`src/rtl/iob_axi_read_slave_if.sv`:
```
// Bus bundle for the AXI read slave: AR and R channels plus the synchronous RAM port.
// The slave modport belongs to the bridge; the master modport belongs to the AXI master and RAM.
interface iob_axi_read_slave_if #(
  parameter int AXI_ADDR_W = 24,
  parameter int AXI_DATA_W = 32,
  parameter int AXI_ID_W   = 1,
  parameter int AXI_LEN_W  = 8
);
  localparam int NBYTES_W   = $clog2(AXI_DATA_W / 8);
  localparam int MEM_ADDR_W = AXI_ADDR_W - NBYTES_W;

  logic [AXI_ID_W-1:0]   axi_arid_i;
  logic [AXI_ADDR_W-1:0] axi_araddr_i;
  logic [AXI_LEN_W-1:0]  axi_arlen_i;
  logic [2:0]            axi_arsize_i;
  logic [1:0]            axi_arburst_i;
  logic                  axi_arvalid_i;
  logic                  axi_arready_o;

  logic [AXI_ID_W-1:0]   axi_rid_o;
  logic [AXI_DATA_W-1:0] axi_rdata_o;
  logic [1:0]            axi_rresp_o;
  logic                  axi_rlast_o;
  logic                  axi_rvalid_o;
  logic                  axi_rready_i;

  logic                  mem_en_o;
  logic [MEM_ADDR_W-1:0] mem_addr_o;
  logic [AXI_DATA_W-1:0] mem_rdata_i;

  modport slave (
    input  axi_arid_i, axi_araddr_i, axi_arlen_i, axi_arsize_i, axi_arburst_i, axi_arvalid_i,
    output axi_arready_o,
    output axi_rid_o, axi_rdata_o, axi_rresp_o, axi_rlast_o, axi_rvalid_o,
    input  axi_rready_i,
    output mem_en_o, mem_addr_o,
    input  mem_rdata_i
  );

  modport master (
    output axi_arid_i, axi_araddr_i, axi_arlen_i, axi_arsize_i, axi_arburst_i, axi_arvalid_i,
    input  axi_arready_o,
    input  axi_rid_o, axi_rdata_o, axi_rresp_o, axi_rlast_o, axi_rvalid_o,
    output axi_rready_i,
    input  mem_en_o, mem_addr_o,
    output mem_rdata_i
  );
endinterface

```
`src/rtl/iob_axi_read_slave.sv`:
```
// AXI4 read-only slave in front of a single-cycle synchronous RAM: one burst at a time,
// one RAM fetch per beat, unsupported bursts answered with SLVERR beats.
module iob_axi_read_slave #(
  parameter int AXI_ADDR_W = 24,
  parameter int AXI_DATA_W = 32,
  parameter int AXI_ID_W   = 1,
  parameter int AXI_LEN_W  = 8
) (
  input logic                 clk_i,
  input logic                 reset_i,
  iob_axi_read_slave_if.slave axi
);
  localparam int NBYTES_W   = $clog2(AXI_DATA_W / 8);
  localparam int MEM_ADDR_W = AXI_ADDR_W - NBYTES_W;

  localparam logic [1:0] BURST_INCR  = 2'b01;
  localparam logic [1:0] RESP_OKAY   = 2'b00;
  localparam logic [1:0] RESP_SLVERR = 2'b10;

  localparam logic [AXI_LEN_W-1:0]  LEN_ONE  = 1;
  localparam logic [MEM_ADDR_W-1:0] ADDR_ONE = 1;
  localparam logic [2:0]            BEAT_SIZE = 3'(NBYTES_W);

  typedef enum logic [1:0] {
    IDLE,
    FETCH,
    SEND,
    ERR
  } state_t;

  state_t                state_q;
  state_t                state_d;
  logic [AXI_ID_W-1:0]   id_q;
  logic [MEM_ADDR_W-1:0] addr_q;
  logic [AXI_LEN_W-1:0]  len_q;
  logic [1:0]            burst_q;
  logic [AXI_LEN_W-1:0]  cnt_q;

  logic ar_hs;
  logic req_legal;
  logic beating;
  logic r_hs;
  logic last_beat;

  always_comb begin
    ar_hs     = (state_q == IDLE) && axi.axi_arvalid_i;
    req_legal = (axi.axi_arsize_i == BEAT_SIZE) && !axi.axi_arburst_i[1];
    beating   = (state_q == SEND) || (state_q == ERR);
    r_hs      = beating && axi.axi_rready_i;
    last_beat = (cnt_q == len_q);
  end

  always_ff @(posedge clk_i or posedge reset_i) begin
    if (reset_i) begin
      state_q <= IDLE;
    end else begin
      state_q <= state_d;
    end
  end

  // Every beat of a good burst takes a FETCH cycle for the RAM read, then waits in SEND.
  always_comb begin
    state_d = state_q;
    case (state_q)
      IDLE: begin
        if (ar_hs) begin
          state_d = req_legal ? FETCH : ERR;
        end
      end
      FETCH: begin
        state_d = SEND;
      end
      SEND: begin
        if (axi.axi_rready_i) begin
          state_d = last_beat ? IDLE : FETCH;
        end
      end
      ERR: begin
        if (axi.axi_rready_i && last_beat) begin
          state_d = IDLE;
        end
      end
      default: begin
        state_d = IDLE;
      end
    endcase
  end

  always_ff @(posedge clk_i or posedge reset_i) begin
    if (reset_i) begin
      id_q    <= '0;
      addr_q  <= '0;
      len_q   <= '0;
      burst_q <= '0;
      cnt_q   <= '0;
    end else if (ar_hs) begin
      id_q    <= axi.axi_arid_i;
      addr_q  <= axi.axi_araddr_i[AXI_ADDR_W-1:NBYTES_W];
      len_q   <= axi.axi_arlen_i;
      burst_q <= axi.axi_arburst_i;
      cnt_q   <= '0;
    end else if (r_hs && !last_beat) begin
      cnt_q <= cnt_q + LEN_ONE;
      // The word address rolls over at the top of RAM; FIXED bursts reread the same word.
      if ((state_q == SEND) && (burst_q == BURST_INCR)) begin
        addr_q <= addr_q + ADDR_ONE;
      end
    end
  end

  // RAM data is held until the next enable, so passing it straight through keeps rdata stable.
  always_comb begin
    axi.axi_arready_o = (state_q == IDLE);
    axi.axi_rvalid_o  = beating;
    axi.axi_rlast_o   = beating && last_beat;
    axi.axi_rid_o     = id_q;
    axi.axi_rdata_o   = '0;
    axi.axi_rresp_o   = RESP_OKAY;
    axi.mem_en_o      = (state_q == FETCH);
    axi.mem_addr_o    = addr_q;
    if (state_q == SEND) begin
      axi.axi_rdata_o = axi.mem_rdata_i;
    end
    if (state_q == ERR) begin
      axi.axi_rresp_o = RESP_SLVERR;
    end
  end
endmodule

```
`src/flat_wrapper.sv`:
```
// flat-port wrapper written by rule: the top's interface ports become plain ports
module iob_axi_read_slave_flat 
#(
  parameter int AXI_ADDR_W = 24,
  parameter int AXI_DATA_W = 32,
  parameter int AXI_ID_W   = 1,
  parameter int AXI_LEN_W  = 8
)
  (clk_i, reset_i, axi_axi_arid_i, axi_axi_araddr_i, axi_axi_arlen_i, axi_axi_arsize_i, axi_axi_arburst_i, axi_axi_arvalid_i, axi_axi_arready_o, axi_axi_rid_o, axi_axi_rdata_o, axi_axi_rresp_o, axi_axi_rlast_o, axi_axi_rvalid_o, axi_axi_rready_i, axi_mem_en_o, axi_mem_addr_o, axi_mem_rdata_i);
  iob_axi_read_slave_if #(.AXI_ADDR_W(AXI_ADDR_W), .AXI_DATA_W(AXI_DATA_W), .AXI_ID_W(AXI_ID_W), .AXI_LEN_W(AXI_LEN_W)) axi_i ();
  input logic clk_i;
  input logic reset_i;
  input wire logic [$bits(axi_i.axi_arid_i)-1:0] axi_axi_arid_i;
  input wire logic [$bits(axi_i.axi_araddr_i)-1:0] axi_axi_araddr_i;
  input wire logic [$bits(axi_i.axi_arlen_i)-1:0] axi_axi_arlen_i;
  input wire logic [$bits(axi_i.axi_arsize_i)-1:0] axi_axi_arsize_i;
  input wire logic [$bits(axi_i.axi_arburst_i)-1:0] axi_axi_arburst_i;
  input wire logic [$bits(axi_i.axi_arvalid_i)-1:0] axi_axi_arvalid_i;
  output wire logic [$bits(axi_i.axi_arready_o)-1:0] axi_axi_arready_o;
  output wire logic [$bits(axi_i.axi_rid_o)-1:0] axi_axi_rid_o;
  output wire logic [$bits(axi_i.axi_rdata_o)-1:0] axi_axi_rdata_o;
  output wire logic [$bits(axi_i.axi_rresp_o)-1:0] axi_axi_rresp_o;
  output wire logic [$bits(axi_i.axi_rlast_o)-1:0] axi_axi_rlast_o;
  output wire logic [$bits(axi_i.axi_rvalid_o)-1:0] axi_axi_rvalid_o;
  input wire logic [$bits(axi_i.axi_rready_i)-1:0] axi_axi_rready_i;
  output wire logic [$bits(axi_i.mem_en_o)-1:0] axi_mem_en_o;
  output wire logic [$bits(axi_i.mem_addr_o)-1:0] axi_mem_addr_o;
  input wire logic [$bits(axi_i.mem_rdata_i)-1:0] axi_mem_rdata_i;
  assign axi_i.axi_arid_i = axi_axi_arid_i;
  assign axi_i.axi_araddr_i = axi_axi_araddr_i;
  assign axi_i.axi_arlen_i = axi_axi_arlen_i;
  assign axi_i.axi_arsize_i = axi_axi_arsize_i;
  assign axi_i.axi_arburst_i = axi_axi_arburst_i;
  assign axi_i.axi_arvalid_i = axi_axi_arvalid_i;
  assign axi_axi_arready_o = axi_i.axi_arready_o;
  assign axi_axi_rid_o = axi_i.axi_rid_o;
  assign axi_axi_rdata_o = axi_i.axi_rdata_o;
  assign axi_axi_rresp_o = axi_i.axi_rresp_o;
  assign axi_axi_rlast_o = axi_i.axi_rlast_o;
  assign axi_axi_rvalid_o = axi_i.axi_rvalid_o;
  assign axi_i.axi_rready_i = axi_axi_rready_i;
  assign axi_mem_en_o = axi_i.mem_en_o;
  assign axi_mem_addr_o = axi_i.mem_addr_o;
  assign axi_i.mem_rdata_i = axi_mem_rdata_i;
  iob_axi_read_slave #(.AXI_ADDR_W(AXI_ADDR_W), .AXI_DATA_W(AXI_DATA_W), .AXI_ID_W(AXI_ID_W), .AXI_LEN_W(AXI_LEN_W)) u_core (.clk_i(clk_i), .reset_i(reset_i), .axi(axi_i));
endmodule
```
`config.mk`:
```
export PLATFORM = asap7
export DESIGN_NAME = iob_axi_read_slave_flat
export DESIGN_NICKNAME = d
export VERILOG_FILES = /design/src/rtl/iob_axi_read_slave_if.sv /design/src/rtl/iob_axi_read_slave.sv /design/src/flat_wrapper.sv
export SDC_FILE = /design/constraint.sdc
export NUM_CORES = 1
export LEC_CHECK = 0
export BUFFER_PORTS_ARGS = -buffer_cell BUFx2_ASAP7_75t_R
export CAP_MARGIN = 0
export CORE_ASPECT_RATIO = 1.2
export CORE_UTILIZATION = 45
export CORNER = TC
export DETAILED_ROUTE_END_ITERATION = 10
export PLACE_DENSITY = 0.87
export SKIP_LAST_GASP = 1
export SLEW_MARGIN = 40
export SYNTH_ARGS = -nofsm -noshare
export SYNTH_HDL_FRONTEND = slang
export SYNTH_SLANG_ARGS = --single-unit
```
`constraint.sdc`:
```
# times in ps, capacitances in fF
create_clock -name clk_i -period 370 [get_ports clk_i]
set_input_delay 55.5 -clock clk_i [delete_from_list [all_inputs] [get_ports clk_i]]
set_output_delay 55.5 -clock clk_i [all_outputs]
set_load 2 [all_outputs]
```
==> flow_metrics.py, run 1 <==
metrics = {
    "sta": {
        "fin_tns_setup_ps": 0,
        "min_period_ps": 350,
        "rsz0062_at_grt": "no",
        "fmax_ghz": 2.86,
        "tightest_slew_ps": 130,
        "maxSlewViolCount": 0,
        "setup-violations-final": 0,
        "slew_headroom_pct": 59.4,
        "fin_crit_sh_pct": 94.6,
        "finalHoldViolCount": 0,
        "fin_skew_ps": 7.02,
    },
    "clock_network": {
        "cts_tree": "built",
        "cts.sinks": 43,
        "clk_latency_ps": 57,
        "clk_path_buf_depth": 2,
        "cts-buffers-inserted": 5,
        "clock-root-buffer": "BUFx2",
        "htreeDepth": 2,
        "clkSlewWorstSetupHoldPaths_ps": 41,
        "post_cts_resized": 0,
        "cts_setup_buffers": 0,
        "postCtsHoldBufs": 0,
    },
    "logic_synthesis": {
        "synthCells": 330,
        "syn_avg_cell_area_um2": 0.132,
        "yosysWarnings": 1,
        "yosysUniqueCellTypes": 27,
        "syn-cell-area_um2": 43.5,
        "yosysSeqAreaShare_pct": 37.5,
        "yosys_register_bits": 43,
    },
    "final_layout": {
        "layout.nets": 568,
        "postLayoutCoreUtil_pct": 60.7,
        "drive_gt1_share_pct": 45.5,
        "antennaDiodeCount": 0,
        "area_growth_pct": 30.9,
        "fillers": 509,
    },
    "routing": {
        "num_vias": 3826,
        "dr.first_iter.drc_count": 77,
        "drc": 0,
        "drt-total-wl_mm": 1.08,
        "post_drt_wl_per_cell_um": 1.88,
        "viasPerCell": 6.68,
        "ant_nets": 0,
        "dr.pass1.iters": 4,
    },
    "global_route": {
        "grt-ovfl-total": 0,
        "first_global_vias": 3705,
        "grt_max_degree": 44,
        "grt_pass1_wl_mm": 1.71,
        "track_usage_pct": 9.19,
    },
    "die": {
        "io_pins": 135,
        "core_area_um2": 93.8,
        "die_w_um": 11.0,
        "start_util_pct": 46.4,
        "die_h_um": 12.8,
        "die_area_um2": 140,
        "std_cell_rows": 39,
    },
    "worst_setup_path": {
        "setup.worst_path.class": "flop to output port",
        "path_max_fanout": 37,
        "cp_data_required_time_ps": 315,
        "crit_path_end_kind": "output port",
        "start_kind": "flop",
        "crit_arrival_ps": 295,
    },
    "power": {
        "p_leak_nw": 42.4,
        "ir_drop_mv": 3.78,
        "power.density_nw_per_um2": 14500,
    },
    "placement": {
        "portBuffers": 131,
        "gp_congestion": 0.586,
        "dpl.hpwl_um": 836,
    },
    "min_path": {
        "min_path_type": "input port to flop",
    },
    "outcome": {
        "outcome": "finished clean",
    },
    "run": {
        "maxCapViolations": 0,
    },
}
synth_stat cells, drive strengths merged:
cell type,count,area (um^2)
OR3,14,1.22
NOR3,2,0.321
OR2,14,1.22
AO32,5,0.583
XNOR2,9,1.44
OA22,3,0.437
DFFASRHQN,43,16.3
OA211,12,1.40
AO21,8,0.700
BUF,26,1.90
AND3,38,3.32
TIELO,1,0.0437
AND2,9,0.787
OAI22,1,0.146
AO221,1,0.146
OR5,6,0.700
AOI21,5,0.583
OA21,20,2.04
AND4,4,0.408
INV,35,1.53
NAND2,14,1.22
OR4,24,2.45
NOR2,15,1.31
TIEHI,1,0.0437
OAI21,12,1.40
AO31,7,1.63
OA31,1,0.219
kinds of logic (layout without fill, tap and decap cells):
family                    Yosys count  in the layout  share of synthesized area, %
and+or+nand+nor                   140            140                          29.8
AOI/OAI and AO/OA                  75             75                          21.3
buffers and inverters              61            184                          7.87
DFF                                43             43                          37.5
xor gates and xnor gates            9              9                          3.32
other                               2             44                         0.201
through the flow:
step                cells  power, W  worst slack [ps]  area, um^2  hold slack, ps
finish                573  0.000826              19.8        57.0            11.4
CTS                   573  0.000828              18.3        57.0            10.2
global route          573  0.000856              4.22        57.0            6.37
detailed placement    565  0.000755              37.0        56.2            73.1
global placement      565  0.000746              40.3        56.2            73.1
floorplan             372  0.000651              28.1        45.4            62.8
layout by cell type, fill, tap and decap left out, types with 7 or more instances in the layout:
cell type / n
AND2x2: 9
AND3x1: 38
AO21x1: 8
AO31x2: 7
BUFx2: 137
BUFx3: 9
DFFASRHQNx1: 43
INVx1: 34
NAND2x1: 14
NOR2x1: 15
OA211x2: 12
OA21x2: 20
OAI21x1: 12
OR2x2: 14
OR3x1: 14
OR4x1: 24
TIEHIx1: 43
XNOR2x2: 9
layout make-up:
cell class	count	area [um^2]	share of cell area [%]
repair buffers	141	10.5	18.4
multi-input cells	224	23.7	41.6
clock buffers	7	0.642	1.13
well taps	78	2.27	3.99
flip-flops and latches	43	16.3	28.6
clock inverters	1	0.0875	0.154
inverters	35	1.56	2.74
tie cells	44	1.92	3.38
worst max-delay path: stages, from the launching register on:
cell and delay, ps:
DFFASRHQNx1 93, INVx1 27, BUFx3 54, AND3x1 39, BUFx2 22
flip-flops by register name (all words and copies together) (netlist names):
signal,flops
u_core.axi.mem_addr_o,22
u_core.state_q,2
u_core.cnt_q,8
u_core.burst_q,2
u_core.axi.axi_rid_o,1
u_core.len_q,8
layer usage:
metal | global-route usage, % | routed length (um)
M7 | 0 | 0
M6 | 0 | 0
M5 | 3.18 | 57
M4 | 4.60 | 135
M3 | 19.4 | 541
M2 | 17.8 | 344
where the power goes:
| group | internal [W] | switching [W] | total (W) |
|---|---|---|---|
| logic | 0.000234 | 0.000204 | 0.000437 |
| clock network | 0.0000290 | 0.0000460 | 0.0000749 |
| registers | 0.000237 | 0.0000766 | 0.000314 |
| total | 0.000500 | 0.000326 | 0.000826 |
final timing paths:
path,slack [ps],endpoint,start,depth (start not counted)
worst max-delay path,20,axi_axi_rdata_o[14],u_core.state_q[1]$_DFFE_PP0P_,4
worst min-delay path,11,u_core.len_q[4]$_DFFE_PP0P_,axi_axi_arlen_i[4],2
worst max register to register,32,u_core.axi.mem_addr_o[17]$_DFFE_PP0P_,u_core.axi.mem_addr_o[5]$_DFFE_PP0P_,5
worst min register to register,70,u_core.len_q[4]$_DFFE_PP0P_,u_core.len_q[4]$_DFFE_PP0P_,2
max in group asynchronous,314,u_core.axi.mem_addr_o[1]$_DFFE_PP0P_,reset_i,2
min in group asynchronous,20,u_core.len_q[5]$_DFFE_PP0P_,reset_i,2
Power figures use the tool's default switching activity.
==> inputs of run 2 (changes only) <==
--- a/config.mk
+++ b/config.mk
@@ -5,13 +5,13 @@
 export SDC_FILE = /design/constraint.sdc
 export NUM_CORES = 1
 export LEC_CHECK = 0
-export BUFFER_PORTS_ARGS = -buffer_cell BUFx2_ASAP7_75t_R
 export CAP_MARGIN = 0
 export CORE_ASPECT_RATIO = 1.2
 export CORE_UTILIZATION = 45
 export CORNER = TC
 export DETAILED_ROUTE_END_ITERATION = 10
-export PLACE_DENSITY = 0.87
+export DONT_BUFFER_PORTS = 1
+export PLACE_DENSITY = 0.74
 export SKIP_LAST_GASP = 1
 export SLEW_MARGIN = 40
 export SYNTH_ARGS = -nofsm -noshare
==> flow_metrics.py, run 2 (synthesis results as in run 1) <==
metrics = {
    "clock_network": {
        "htreeDepth": 2,
        "cts_tree": "built",
        "clock-root-buffer": "BUFx2",
        "cts.sinks": 43,
        "clk_latency_ps": 59,
        "clkSlewWorstSetupHoldPaths_ps": 41,
        "cts-buffers-inserted": 5,
        "clk_path_buf_depth": 2,
        "post_cts_resized": 0,
    },
    "die": {
        "start_util_pct": 46.4,
        "die_h_um": 12.8,
        "die_w_um": 11.0,
        "die_area_um2": 140,
        "io_pins": 135,
        "core_area_um2": 93.8,
        "std_cell_rows": 39,
    },
    "placement": {
        "portBuffers": 0,
        "dpl-instance-area_um2": 47.2,
        "gp_congestion": 0.552,
        "dpl.hpwl_um": 782,
    },
    "worst_setup_path": {
        "cp_slowest_cell": "DFFASRHQNx1",
        "crit_family": "flip-flops",
        "setup.worst_path.class": "flop to output port",
        "r2r-end": "u_core.axi.mem_addr_o[17]$_DFFE_PP0P_",
        "path_cells": "INVx1 > BUFx3 > AND3x1",
        "r2r-start": "u_core.axi.mem_addr_o[5]$_DFFE_PP0P_",
        "crit_arrival_ps": 284,
        "path_buf_inv": 2,
        "path_max_fanout": 37,
        "start_kind": "flop",
        "reg2reg_slack_ps": 35,
        "critPathLaunch": "u_core.state_q[1]$_DFFE_PP0P_",
        "reg2regPathDepth": 5,
        "crit_path_end_kind": "output port",
        "critPathMaxStageDelay_ps": 92,
        "cp_data_required_time_ps": 315,
    },
    "final_layout": {
        "finish.instance_area_um2": 49.8,
        "antennaDiodeCount": 0,
        "largest_reg_flops": 22,
        "layout.nets": 467,
        "area_growth_pct": 14.3,
        "postLayoutCoreUtil_pct": 53.0,
        "fillers": 497,
        "drive_gt1_share_pct": 31.5,
        "layout_common_cells": "DFFASRHQNx1 (43), TIEHIx1 (43), AND3x1 (38), INVx1 (34), BUFx2 (33)",
    },
    "min_path": {
        "hold_path_depth": 2,
        "worstHoldStart": "axi_axi_araddr_i[23]",
        "min_path_type": "input port to flop",
        "whs_endpoint": "u_core.axi.mem_addr_o[21]$_DFFE_PP0P_",
    },
    "sta": {
        "whs_ps": 5.49,
        "fmax_ghz": 2.95,
        "fin_tns_setup_ps": 0,
        "rsz0062_at_grt": "no",
        "fin_crit_sh_pct": 91.7,
        "min_period_ps": 339,
        "maxSlewViolCount": 0,
        "setup-violations-final": 0,
        "slew_headroom_pct": 65.6,
        "tightest_slew_ps": 110,
        "finalHoldViolCount": 0,
        "fin_skew_ps": 9.44,
    },
    "global_route": {
        "first_global_vias": 3290,
        "grt-ovfl-total": 0,
        "grt_max_degree": 38,
        "track_usage_pct": 8.70,
        "grt_pass1_wl_mm": 1.61,
    },
    "power": {
        "power_frac_comb_pct": 49.9,
        "clkPwrFrac_pct": 8.6,
        "swShare_pct": 41.1,
        "p_leak_nw": 33.9,
        "power.density_nw_per_um2": 15200,
        "p_int_w": 0.000445,
        "power.switching_w": 0.000310,
        "ir_drop_mv": 3.31,
        "seq_power_share_pct": 41.5,
    },
    "routing": {
        "drt-total-wl_mm": 1.02,
        "ant_nets": 0,
        "dr.first_iter.drc_count": 88,
        "num_vias": 3478,
        "viasPerCell": 7.37,
        "post_drt_wl_per_cell_um": 2.16,
        "drc": 0,
        "dr.pass1.iters": 3,
    },
    "outcome": {
        "outcome": "finished clean",
    },
    "run": {
        "maxCapViolations": 0,
    },
}
-- run 2: metal layers --
layer	wire length, um	global-route usage [%]	up-vias
M2	344	18.1	1851
M6	0	0	0
M1	-	-	1247
M7	0	0	-
M5	84	3.85	0
M3	475	17.1	286
M4	117	3.75	94
-- run 2: power by group through the flow --
stage | Combinational (W) | Sequential [W] | Clock [W]
6_report | 0.000377 | 0.000313 | 0.0000649
5_1_grt | 0.000395 | 0.000320 | 0.0000702
4_1_cts | 0.000377 | 0.000313 | 0.0000660
3_5_place_dp | 0.000367 | 0.000318 | 0
3_3_place_gp | 0.000361 | 0.000316 | 0
2_1_floorplan | 0.000346 | 0.000305 | 0
-- run 2: cell type report --
type                    instances  area (um^2)  share of cell area [%]
multi-input cells             224         23.7                    47.6
flip-flops and latches         43         16.3                    32.8
repair buffers                 40         3.43                    6.89
well taps                      78         2.27                    4.57
tie cells                      44         1.92                    3.87
inverters                      35         1.55                    3.11
clock buffers                   6        0.437                   0.879
clock inverters                 2        0.146                   0.293
-- run 2: worst max path at each step --
stage / to / cells after the start
2_1_floorplan: u_core.axi.mem_addr_o[17]$_DFFE_PP0P_ / 5
3_3_place_gp: u_core.axi.mem_addr_o[17]$_DFFE_PP0P_ / 5
3_5_place_dp: u_core.axi.mem_addr_o[17]$_DFFE_PP0P_ / 5
4_1_cts: axi_axi_rdata_o[13] / 3
5_1_grt: axi_axi_rdata_o[3] / 3
6_report: axi_axi_rdata_o[3] / 3
-- run 2: what timing repair did --
item                                    in CTS  in global routing
hold endpoints to repair                    23                  5
endpoints found under the setup margin       0                  0
hold buffers                                22                  5
setup buffers                                0                  0
-- run 2: through the flow --
| step | std cells | total power, W | setup WS, ps |
|---|---|---|---|
| floorplan | 372 | 0.000651 | 28.1 |
| global placement | 434 | 0.000677 | 39.9 |
| detailed placement | 437 | 0.000685 | 39.6 |
| CTS | 467 | 0.000756 | 33.6 |
| global route | 472 | 0.000786 | 18.2 |
| finish | 472 | 0.000755 | 30.6 |
